File: src/rtl/backward_arbiter_wrr_if.sv
// Return-path arbiter bundle: slave FIFO heads and master FIFO status in, grant/push/pop out.
// The master modport is the arbiter side; the slave modport is the crossbar/FIFO side.
interface backward_arbiter_wrr_if #(
  parameter int MASTERS  = 2,
  parameter int SLAVES   = 2,
  parameter int WEIGHT_W = 4
);
  localparam int MW = (MASTERS > 1) ? $clog2(MASTERS) : 1;
  localparam int SW = (SLAVES > 1) ? $clog2(SLAVES) : 1;

  logic [SLAVES-1:0]               slave_fifo_empty;
  logic [SLAVES-1:0][MW-1:0]       slave_master_dest;
  logic [SLAVES-1:0]               slave_last;
  logic [SLAVES-1:0][WEIGHT_W-1:0] slave_weight;
  logic                            master_fifo_full;
  logic                            push_to_fifo;
  logic [SLAVES-1:0]               pop_slave;
  logic                            grant_valid;
  logic [SW-1:0]                   grant_slave_number;
  logic                            locked;

  modport master (
    input  slave_fifo_empty, slave_master_dest, slave_last, slave_weight, master_fifo_full,
    output push_to_fifo, pop_slave, grant_valid, grant_slave_number, locked
  );

  modport slave (
    output slave_fifo_empty, slave_master_dest, slave_last, slave_weight, master_fifo_full,
    input  push_to_fifo, pop_slave, grant_valid, grant_slave_number, locked
  );
endinterface

File: src/rtl/backward_arbiter_wrr.sv
// Weighted round-robin return arbiter with burst lock; grant is combinational (0 cycles),
// master_fifo_full stalls push/pop and freezes all arbitration state.
module backward_arbiter_wrr #(
  parameter int MASTERS   = 2,
  parameter int SLAVES    = 2,
  parameter int MASTER_ID = 0,
  parameter int WEIGHT_W  = 4
) (
  input  logic                  ACLK,
  input  logic                  ARESET,
  backward_arbiter_wrr_if.master bus
);
  localparam int MW = (MASTERS > 1) ? $clog2(MASTERS) : 1;
  localparam int SW = (SLAVES > 1) ? $clog2(SLAVES) : 1;

  typedef enum logic {IDLE, LOCKED} state_t;

  state_t              state_q, state_d;
  logic [SW-1:0]       ptr_q, ptr_d, lock_q, lock_d;
  logic [WEIGHT_W-1:0] cred_q, cred_d;
  logic [SLAVES-1:0]   req, pop;
  logic                cand_vld, gnt_vld, push, done;
  logic [SW-1:0]       cand, gnt;
  logic [WEIGHT_W:0]   eff_w;

  always_comb begin
    for (int i = 0; i < SLAVES; i++)
      req[i] = ~bus.slave_fifo_empty[i] & (bus.slave_master_dest[i] == MW'(MASTER_ID));
  end

  // Scan from the highest offset down so the offset closest to ptr wins.
  always_comb begin
    cand_vld = 1'b0;
    cand     = '0;
    for (int k = SLAVES - 1; k >= 0; k--) begin
      if (req[(int'(ptr_q) + k) % SLAVES]) begin
        cand_vld = 1'b1;
        cand     = SW'((int'(ptr_q) + k) % SLAVES);
      end
    end
  end

  always_ff @(posedge ACLK) begin
    if (ARESET) begin
      state_q <= IDLE;
      ptr_q   <= '0;
      lock_q  <= '0;
      cred_q  <= '0;
    end else begin
      state_q <= state_d;
      ptr_q   <= ptr_d;
      lock_q  <= lock_d;
      cred_q  <= cred_d;
    end
  end

  always_comb begin
    state_d = state_q;
    ptr_d   = ptr_q;
    lock_d  = lock_q;
    cred_d  = cred_q;
    eff_w   = (bus.slave_weight[gnt] == '0) ? (WEIGHT_W+1)'(1) : {1'b0, bus.slave_weight[gnt]};
    if (push && state_q == IDLE && !bus.slave_last[gnt]) begin
      state_d = LOCKED;
      lock_d  = gnt;
    end
    if (done) begin
      state_d = IDLE;
      if (gnt == ptr_q && ({1'b0, cred_q} + (WEIGHT_W+1)'(1)) < eff_w) begin
        cred_d = cred_q + WEIGHT_W'(1);
      end else begin
        ptr_d  = (int'(gnt) == SLAVES - 1) ? '0 : gnt + SW'(1);
        cred_d = '0;
      end
    end
  end

  always_comb begin
    gnt_vld = 1'b0;
    gnt     = '0;
    if (!ARESET) begin
      if (state_q == IDLE) begin
        gnt_vld = cand_vld;
        gnt     = cand_vld ? cand : '0;
      end else begin
        gnt_vld = req[lock_q];
        gnt     = req[lock_q] ? lock_q : '0;
      end
    end
    push = gnt_vld & ~bus.master_fifo_full;
    done = push & bus.slave_last[gnt];
    for (int i = 0; i < SLAVES; i++)
      pop[i] = push && (gnt == SW'(i));
  end

  assign bus.grant_valid        = gnt_vld;
  assign bus.grant_slave_number = gnt;
  assign bus.push_to_fifo       = push;
  assign bus.pop_slave          = pop;
  assign bus.locked             = (state_q == LOCKED) & ~ARESET;
endmodule

File: src/flat_wrapper.sv
// flat-port wrapper written by rule: the top's interface ports become plain ports
module backward_arbiter_wrr_flat 
#(
  parameter int MASTERS   = 2,
  parameter int SLAVES    = 2,
  parameter int MASTER_ID = 0,
  parameter int WEIGHT_W  = 4
)
  (ACLK, ARESET, bus_slave_fifo_empty, bus_slave_master_dest, bus_slave_last, bus_slave_weight, bus_master_fifo_full, bus_push_to_fifo, bus_pop_slave, bus_grant_valid, bus_grant_slave_number, bus_locked);
  backward_arbiter_wrr_if #(.MASTERS(MASTERS), .SLAVES(SLAVES), .WEIGHT_W(WEIGHT_W)) bus_i ();
  input  logic ACLK;
  input  logic ARESET;
  input wire logic [$bits(bus_i.slave_fifo_empty)-1:0] bus_slave_fifo_empty;
  input wire logic [$bits(bus_i.slave_master_dest)-1:0] bus_slave_master_dest;
  input wire logic [$bits(bus_i.slave_last)-1:0] bus_slave_last;
  input wire logic [$bits(bus_i.slave_weight)-1:0] bus_slave_weight;
  input wire logic [$bits(bus_i.master_fifo_full)-1:0] bus_master_fifo_full;
  output wire logic [$bits(bus_i.push_to_fifo)-1:0] bus_push_to_fifo;
  output wire logic [$bits(bus_i.pop_slave)-1:0] bus_pop_slave;
  output wire logic [$bits(bus_i.grant_valid)-1:0] bus_grant_valid;
  output wire logic [$bits(bus_i.grant_slave_number)-1:0] bus_grant_slave_number;
  output wire logic [$bits(bus_i.locked)-1:0] bus_locked;
  assign bus_i.slave_fifo_empty = bus_slave_fifo_empty;
  assign bus_i.slave_master_dest = bus_slave_master_dest;
  assign bus_i.slave_last = bus_slave_last;
  assign bus_i.slave_weight = bus_slave_weight;
  assign bus_i.master_fifo_full = bus_master_fifo_full;
  assign bus_push_to_fifo = bus_i.push_to_fifo;
  assign bus_pop_slave = bus_i.pop_slave;
  assign bus_grant_valid = bus_i.grant_valid;
  assign bus_grant_slave_number = bus_i.grant_slave_number;
  assign bus_locked = bus_i.locked;
  backward_arbiter_wrr #(.MASTERS(MASTERS), .SLAVES(SLAVES), .MASTER_ID(MASTER_ID), .WEIGHT_W(WEIGHT_W)) u_core (.ACLK(ACLK), .ARESET(ARESET), .bus(bus_i));
endmodule
File: config.mk
export PLATFORM = ihp-sg13g2
export DESIGN_NAME = backward_arbiter_wrr_flat
export DESIGN_NICKNAME = d
export VERILOG_FILES = /design/src/rtl/backward_arbiter_wrr_if.sv /design/src/rtl/backward_arbiter_wrr.sv /design/src/flat_wrapper.sv
export SDC_FILE = /design/constraint.sdc
export NUM_CORES = 1
export LEC_CHECK = 0
export BUFFER_PORTS_ARGS = -buffer_cell sg13g2_buf_2
export CAP_MARGIN = 15
export CELL_PAD_IN_SITES_DETAIL_PLACEMENT = 0
export CELL_PAD_IN_SITES_GLOBAL_PLACEMENT = 1
export CORE_AREA = 22 22 85 88
export CTS_BUF_LIST = sg13g2_buf_4 sg13g2_buf_8
export CTS_CLUSTER_SIZE = 8
export DETAILED_ROUTE_END_ITERATION = 6
export DIE_AREA = 0 0 107 110
export GPL_ROUTABILITY_DRIVEN = 0
export GPL_TIMING_DRIVEN = 0
export PLACE_DENSITY_LB_ADDON = 0.3
export SYNTH_ARGS = -nofsm -noshare
export SYNTH_HDL_FRONTEND = slang
export SYNTH_SLANG_ARGS = --single-unit
export TNS_END_PERCENT = 5
File: constraint.sdc
create_clock -name ACLK -period 1.8 [get_ports ACLK]
set_clock_uncertainty 0.15 [all_clocks]
set_input_delay 0 -clock ACLK [delete_from_list [all_inputs] [get_ports ACLK]]
set_output_delay 0 -clock ACLK [all_outputs]
set_load 0.02 [all_outputs]
==> reports/results.tsv, run 1 <==
metric	value	unit
core area	4041	µm²
Die ar.	11770	µm²
P_int	310.0	µW
slew margin rel.	90.14	%
fin area	1579	µm²
Placed Area	1464	µm²
ys flop type	dfrbpq_1	
Hold Path Class	in -> reg	
Critical Path Max Stage Delay	240	ps
Tightest Pin Transition	247.3	ps
Max Clock Freq	595.5	MHz
initial antenna violation count	0	
first-pass GRT wire length	4.586	mm
H-tree depth	1	
pwr dens	244.9	nW/µm²
Layout Cells excl Fill	132	
well-tap cell count	0	
Setup crit start kind	flip-flop	
area grow syn2layout	29.85	%
top post-synthesis cells by count	nand2_1 (10), nor2_1 (9), o21ai_1 (9)	
final hold viol count	0	
Clock Sinks	7	
Synth Instances	95	
Final #Nets	150	
Worst Path Arrival	1580	ps
static leakage	0.1588	µW
via count	726	
status	finished clean	
initial core utilization	30.09	%
# IOs	23	
post-layout min period	1679	ps
RSZ-0062 raised after global routing	no	
buffers plus inverters on the worst setup path	2	
max-fanout violation count	0	
sw power	76.47	µW
number of I/O port buffers	21	
crit path cell chain	or4_1 > nand3_1 > buf_4 > inv_8 > nor4_2 > or3_1 > a221oi_1 > nor2_2 > mux2_1	
register share of total power	56.0	%
top-count cell post-synth	nand2_1	
CTS Buf Count	3	
Max Cap Viol	0	
Routed Wire Length	2.833	mm
CP Class	reg -> reg	
mean number of vias per cell	5.500	
Die Ht	110	µm
post-DP HPWL	2.272	mm
number of global-route vias before repair	731	
CP endpoint kind	flip-flop	
Row Count	17	
CTS Root Cell	buf_4	
Slew Limit Fails	0	
routed length per instance	21.46	µm
placed insts	124	
Netlist cell types	29	
fin crit share	93.30	%
Bufs on Longest Clock Path	2	
Synth area leader	dfrbpq_1	
pre-CTS setup slack	133.0	ps
post-synthesis sequential area ratio	28.21	%
leading post-synthesis cells by cell area	dfrbpq_1 (28%), o21ai_1 (6.7%), a221oi_1 (6.0%)	
worst-path cell with the longest stage delay	or4_1	
top cell type's share of synthesized area	28.21	%
# setup viols final	0	
gr usage total	3.648	%
Die W	107	µm
Routed Antenna Nets	0	
clock latency on the worst-skew pair	160	ps
register clock-pin slew on the reported worst setup and hold paths	40	ps
mapped cell area	1216	µm²
Synth Area per Inst	12.80	µm²
Comb pwr share	17.7	%
Sum Neg Setup Slack	0	ps
CTS-repair resized insts	0	
drt first pass iters	4	
CTS tree	done	
CP top delay family	simple AND/OR/NAND/NOR gates	
CP Max Fanout	7	
VDD IR max	2057	µV
#FFs+latches synth	7	
worst setup margin	120.6	ps
Pwr Total	386.7	µW
proportion of layout cells with a drive suffix above 1	25.00	%
Yosys warnings	1	
grt ovf	0	
Switching Fraction	19.78	%
clock share of power	26.3	%
Worst EP required	1700	ps
DRC	0	
DR iter-0 viols	48	
largest net degree at the start of global routing	9	
Antenna Cells	0	
## worst min-delay path, stage by stage
cell and delay (ps):
buf_8 50, buf_1 170, nor4_2 90
## metrics by stage
stage                     hold slack (ps)  util, %
after global routing                59.06    39.07
after detailed placement           -31.28    36.24
after floorplan                    -91.53        -
after CTS                           37.41    39.07
final                               32.15    39.07
after global placement             -8.585    35.88
## sequential cells by signal, summed over array words and instances, names as in the netlist
name / flops
u_core.ptr_q: 1
u_core.cred_q: 4
u_core.lock_q: 1
u_core.state_q: 1
## layer usage
metal	vias up	global-route usage, %	routed length [µm]
Metal5	-	0	0
Metal4	0	0	67
Metal3	9	4.299	1050
Metal2	310	11.07	1715
Metal1	407	-	-
## placed cells by master, fill, tap and decap left out, types with 3 or more instances in the layout
master	instances
a21oi_1	5
a221oi_1	5
a22oi_1	3
and2_1	3
buf_1	4
buf_2	22
buf_4	4
dfrbpq_1	7
dlygate4sd3_1	4
inv_1	8
nand2_1	10
nand2b_1	6
nand3_1	3
nor2_1	9
nor2b_1	3
nor3_1	3
o21ai_1	9
or3_1	3
tiehi	7
## repair_timing
item,4_1_cts,5_1_grt
hold endpoints to repair,4,0
setup buffers,0,0
hold buffers,4,0
## final cells by class
type                    instances  area (µm²)
tie cells                       7       50.80
clock buffers                   3       43.55
multi-input cells              74       747.5
fillers                       274        2462
plain buffers                   5       61.69
repair buffers                 27       270.3
flip-flops and latches          7       342.9
clock inverters                 1       5.443
inverters                       8       56.25
## kinds of logic after synthesis
family	synth area share, %
buf+inv	9.702
other cells	0.5971
compound gates	19.10
mux	2.985
flops	28.21
simple gates	39.41
## power by group through the flow
stage          registers (µW)  clock network, µW  logic (µW)
5_1_grt                   217                113        76.1
2_1_floorplan             218                  0        39.5
4_1_cts                   216                105        68.9
3_5_place_dp              219                  0        64.6
6_report                  217                102        68.4
3_3_place_gp              219                  0        63.5
## worst paths after layout
check	to	depth (start not counted)	from	slack [ps]
max reg2reg	u_core.ptr_q$_SDFFE_PP0P_	9	u_core.state_q$_SDFFE_PP0P_	120
min reg2reg	u_core.cred_q[1]$_SDFFE_PP0P_	2	u_core.cred_q[1]$_SDFFE_PP0P_	200
min	u_core.cred_q[2]$_SDFFE_PP0P_	3	ARESET	30
max	u_core.ptr_q$_SDFFE_PP0P_	9	u_core.state_q$_SDFFE_PP0P_	120
(Power assumes the default switching activity.)
==> run 2: changes to the inputs <==
- RECOVER_POWER: unset -> 25
==> reports/results.tsv, run 2 (synthesis results as in run 1) <==
metric	value	unit
status	finished clean	
DR iter-0 viols	53	
initial antenna violation count	0	
Top Usage Layer GRT	Metal2	
Layout Cells excl Fill	132	
CP endpoint kind	flip-flop	
CTS Buf Count	3	
GR Util Metal2	11.07	%
Critical Path Max Stage Delay	240	ps
number of global-route vias before repair	731	
post-DP HPWL	2.272	mm
Row Count	17	
final hold viol count	0	
Bufs on Longest Clock Path	2	
CTS tree	done	
# IOs	23	
crit path cell chain	or4_1 > nand3_1 > buf_4 > inv_8 > nor4_2 > or3_1 > a221oi_1 > nor2_2 > mux2_1	
Sum Neg Setup Slack	0	ps
via count	723	
post-layout min period	1679	ps
Hold Path Class	in -> reg	
Die ar.	11770	µm²
hold path depth	3	
Die Ht	110	µm
Tightest Pin Transition	247.3	ps
Clock Sinks	7	
worst reg-to-reg path cell count	9	
gr usage total	3.648	%
Antenna Cells	0	
# setup viols final	0	
largest reg by FF count	u_core.cred_q	
Routed Antenna Nets	0	
Setup crit start kind	flip-flop	
well-tap cell count	0	
Final #Nets	150	
DRC	0	
clock latency on the worst-skew pair	160	ps
VDD IR max	2057	µV
proportion of layout cells with a drive suffix above 1	23.48	%
area grow syn2layout	29.55	%
wire length on Metal3	1.048	mm
Die W	107	µm
fill cell count	273	
placed insts	124	
Routed Wire Length	2.831	mm
max reg flops	4	
number of I/O port buffers	21	
routed length per instance	21.45	µm
fin crit share	93.28	%
Placed Area	1464	µm²
worst-path cell with the longest stage delay	or4_1	
largest net degree at the start of global routing	9	
H-tree depth	1	
fin area	1575	µm²
initial core utilization	30.09	%
worst setup margin	121.0	ps
Metal3 Resource Use GR	4.299	%
RSZ-0062 raised after global routing	no	
static leakage	0.1590	µW
max-fanout violation count	0	
Max Clock Freq	595.6	MHz
wire length on Metal2	1.716	mm
Metal4 Usage GRT	0	%
register clock-pin slew on the reported worst setup and hold paths	40	ps
most common cell after layout, fill and taps aside	buf_2	
commonest cells after routing, fill and taps aside	buf_2 (20), nand2_1 (10), nor2_1 (9), o21ai_1 (9), inv_1 (8)	
slew margin rel.	90.14	%
Worst EP required	1700	ps
drt first pass iters	4	
Worst Path Arrival	1580	ps
mean number of vias per cell	5.477	
CTS Root Cell	buf_4	
Slew Limit Fails	0	
Max Cap Viol	0	
pre-CTS setup slack	133.0	ps
CP Class	reg -> reg	
first-pass GRT wire length	4.586	mm
grt ovf	0	
CP Max Fanout	7	
pwr dens	245.2	nW/µm²
WL Metal4	67	µm
core area	4041	µm²
[run 2: final cells by class]
type                       instances  area, µm²  share of cell area, %
buffer                             5      61.69                  3.917
clock buffer                       3      43.55                  2.765
clock inverter                     1      5.443                 0.3456
inverter                           8      56.25                  3.571
multi-input combinational         74      747.5                  47.47
sequential                         7      342.9                  21.77
tie                                7      50.80                  3.226
timing repair buffer              27      266.7                  16.94
[run 2: worst paths after layout]
check	startpoint	endpoint	slack, ps
worst min register to register	u_core.cred_q[1]$_SDFFE_PP0P_	u_core.cred_q[1]$_SDFFE_PP0P_	200
worst min-delay path	ARESET	u_core.cred_q[2]$_SDFFE_PP0P_	30
worst max register to register	u_core.state_q$_SDFFE_PP0P_	u_core.ptr_q$_SDFFE_PP0P_	120
worst max-delay path	u_core.state_q$_SDFFE_PP0P_	u_core.ptr_q$_SDFFE_PP0P_	120
[run 2: metrics by stage]
| stage | util [%] | power, µW | hold slack (ps) |
|---|---|---|---|
| 2_1_floorplan | - | 257.3 | -91.53 |
| 4_1_cts | 39.07 | 390.2 | 37.41 |
| 3_5_place_dp | 36.24 | 283.2 | -31.28 |
| 6_report | 38.98 | 386.2 | 32.09 |
| 5_1_grt | 38.98 | 405.4 | 59.06 |
| 3_3_place_gp | 35.88 | 282.0 | -8.585 |
[run 2: routing by layer]
| layer | vias to the layer above | part of all wire (%) |
|---|---|---|
| Metal1 | 407 | - |
| Metal5 | - | 0 |
| Metal4 | 0 | 2.4 |
| Metal3 | 9 | 37 |
| Metal2 | 307 | 61 |
[run 2: worst max-delay path, delay by kind of cell (launching register included)]
kind	cells	cell delay [ps]
AOI/OAI and AO/OA	1	110
buffers and inverters	2	170
and+or+nand+nor	5	720
muxes	1	180
DFF	1	230
[run 2: what timing repair did]
item / in CTS / in global routing
setup buffers: 0 / 0
hold endpoints to repair: 4 / 0
hold buffers: 4 / 0
resized for setup: 0 / 0
[run 2: power breakdown]
group | switching, µW | internal [µW]
logic | 34.8 | 33.3
registers | 2.59 | 214
clock network | 39.0 | 62.5
total | 76.3 | 310
==> run 3: changes to the inputs <==
- ABC_AREA: unset -> 1
==> reports/results.tsv, run 3 <==
metric	value	unit
status	finished clean	
Routed Wire Length	2.480	mm
RSZ-0062 raised after global routing	no	
Final #Nets	150	
post-DP HPWL	2.111	mm
static leakage	0.1624	µW
most used cell, CP	nand2_2	
Die Ht	110	µm
CTS Buf Count	3	
register clock-pin slew on the reported worst setup and hold paths	40	ps
Critical Path Max Stage Delay	360	ps
H-tree depth	1	
#FFs+latches synth	7	
final hold viol count	0	
largest reg by FF count	u_core.cred_q	
buffers plus inverters on the worst setup path	3	
DR iter-0 viols	21	
Routed Antenna Nets	0	
area grow syn2layout	27.91	%
proportion of layout cells with a drive suffix above 1	43.94	%
CP Max Fanout	8	
Clock Sinks	7	
Row Count	17	
CP top delay family	simple AND/OR/NAND/NOR gates	
via count	646	
wire length on Metal2	1.507	mm
max-fanout violation count	0	
CTS Root Cell	buf_4	
# IOs	23	
clock latency on the worst-skew pair	160	ps
fin crit share	90.71	%
core area	4041	µm²
mux cell area share after synthesis	1.534	%
Slew Limit Fails	0	
main combinational cell family by area after synthesis	simple AND/OR/NAND/NOR gates	
Max Clock Freq	612.5	MHz
pwr dens	256.4	nW/µm²
Yosys warnings	1	
leading post-synthesis cells by cell area	dfrbpq_1 (29%), nand2_2 (18%), nand2_1 (6.1%)	
largest net degree at the start of global routing	9	
xor/xnor share of the synthesized area	2.454	%
post-synthesis sequential area ratio	28.99	%
Worst Path Arrival	1520	ps
number of global-route vias before repair	685	
top post-synthesis cells by count	nand2_2 (20), inv_1 (12), nand2_1 (10)	
initial antenna violation count	0	
wire length on Metal3	962	µm
mean number of vias per cell	4.894	
max reg flops	4	
mapped cell area	1183	µm²
CP Class	in -> reg	
Max Cap Viol	0	
WL Metal4	10	µm
commonest cells after routing, fill and taps aside	buf_2 (21), nand2_2 (20), inv_1 (13)	
Tightest Pin Transition	199.2	ps
most common cell after layout, fill and taps aside	buf_2	
post-synthesis compound-gate area fraction	11.04	%
first-pass GRT wire length	3.938	mm
top cell type's share of synthesized area	28.99	%
routed length per instance	18.79	µm
slew margin rel.	92.06	%
Sum Neg Setup Slack	0	ps
simple-gate share of the synthesized area	47.70	%
Reg2Reg Launch Point	u_core.lock_q$_SDFFE_PP0P_	
gr usage total	3.100	%
Die W	107	µm
top-count cell post-synth	nand2_2	
Antenna Cells	0	
ys flop type	dfrbpq_1	
Hold Path Class	in -> reg	
CTS tree	done	
Bufs on Longest Clock Path	2	
Die ar.	11770	µm²
Setup crit start kind	primary input	
hold path start	bus_slave_last[1]	
initial core utilization	29.28	%
worst-path cell with the longest stage delay	dlygate4sd3_1	
top layer reached by signal wires	Metal4	
CP endpoint kind	flip-flop	
Netlist cell types	21	
grt ovf	0	
number of I/O port buffers	22	
# setup viols final	0	
worst setup margin	167.2	ps
well-tap cell count	0	
pre-CTS setup slack	193.7	ps
Synth area leader	dfrbpq_1	
drt first pass iters	4	
Critical Path Start	ARESET	
post-layout min period	1633	ps
Worst EP required	1690	ps
VDD IR max	1957	µV
DRC	0	
crit path cell chain	dlygate4sd3_1 > buf_2 > nor2_2 > nand2_2 > nor2b_2 > nand2_2 > buf_2 > nand2b_2 > nand2_2 > nand3_1 > nand2_1 > a21oi_2 > nand2_2 > nand2_2 > nand2_2 > nor2_1	
Synth Area per Inst	12.20	µm²
Synth Instances	97	
[run 3: cell types whose count changed after synthesis, sizes merged, moves of 4 or more]
cell / delta
nor4: -4
nor3: -4
a221oi: -5
nand2: +19
o21ai: -4
buf: -5
inv: +7
nand3: +5
[run 3: stage by stage]
stage | util (%) | std cells | hold WS (ps) | power [µW] | instance area (µm²)
floorplan | - | 103 | -97.28 | 262.8 | 1227
global placement | 35.29 | 125 | 10.98 | 286.9 | 1426
detailed placement | 35.47 | 126 | 13.65 | 287.6 | 1433
CTS | 37.49 | 132 | 23.63 | 388.8 | 1515
global route | 37.45 | 132 | 61.33 | 402.3 | 1513
finish | 37.45 | 132 | 22.40 | 388.0 | 1513
[run 3: cell families after synthesis]
group	Yosys count
muxes	1
buffers and inverters	15
xor gates and xnor gates	2
other	1
AOI/OAI and AO/OA	13
and+or+nand+nor	58
DFF	7
[run 3: repair_timing]
| item | in CTS | in global routing |
|---|---|---|
| setup buffers | 0 | 0 |
| hold buffers | 2 | 0 |
| endpoints found under the setup margin | 0 | 5 |
| hold endpoints to repair | 7 | 0 |
| gates resized for setup | 0 | 1 |
[run 3: final cells by class]
cell class | instances | area, µm²
fill | 279 | 2527
multi-input combinational | 74 | 742.1
sequential | 7 | 342.9
timing repair buffer | 25 | 237.7
inverter | 15 | 90.72
tie | 7 | 50.80
clock buffer | 3 | 43.55
clock inverter | 1 | 5.443
[run 3: worst min-delay path, delay by kind of cell]
family | cells | cell delay, ps
simple gates | 1 | 80
buf+inv | 1 | 50
compound gates | 2 | 170
[run 3: per-layer routing]
| layer | global-route usage (%) | vias to the layer above |
|---|---|---|
| Metal5 | 0 | - |
| Metal4 | 0 | 0 |
| Metal3 | 4.172 | 4 |
| Metal2 | 8.742 | 272 |
| Metal1 | - | 370 |
[run 3: worst paths after layout]
path         slack (ps)  cells after the start                             to
max                 170                     16  u_core.cred_q[3]$_SDFFE_PP0P_
min                  20                      4     u_core.lock_q$_SDFFE_PP0P_
max reg2reg         260                     14  u_core.cred_q[3]$_SDFFE_PP0P_
min reg2reg         160                      2     u_core.lock_q$_SDFFE_PP0P_
[run 3: power by group]
part,internal [µW],switching [µW],total [µW]
registers,215,2.28,217
logic,31.7,38.6,70.3
clock network,62.5,38.1,101
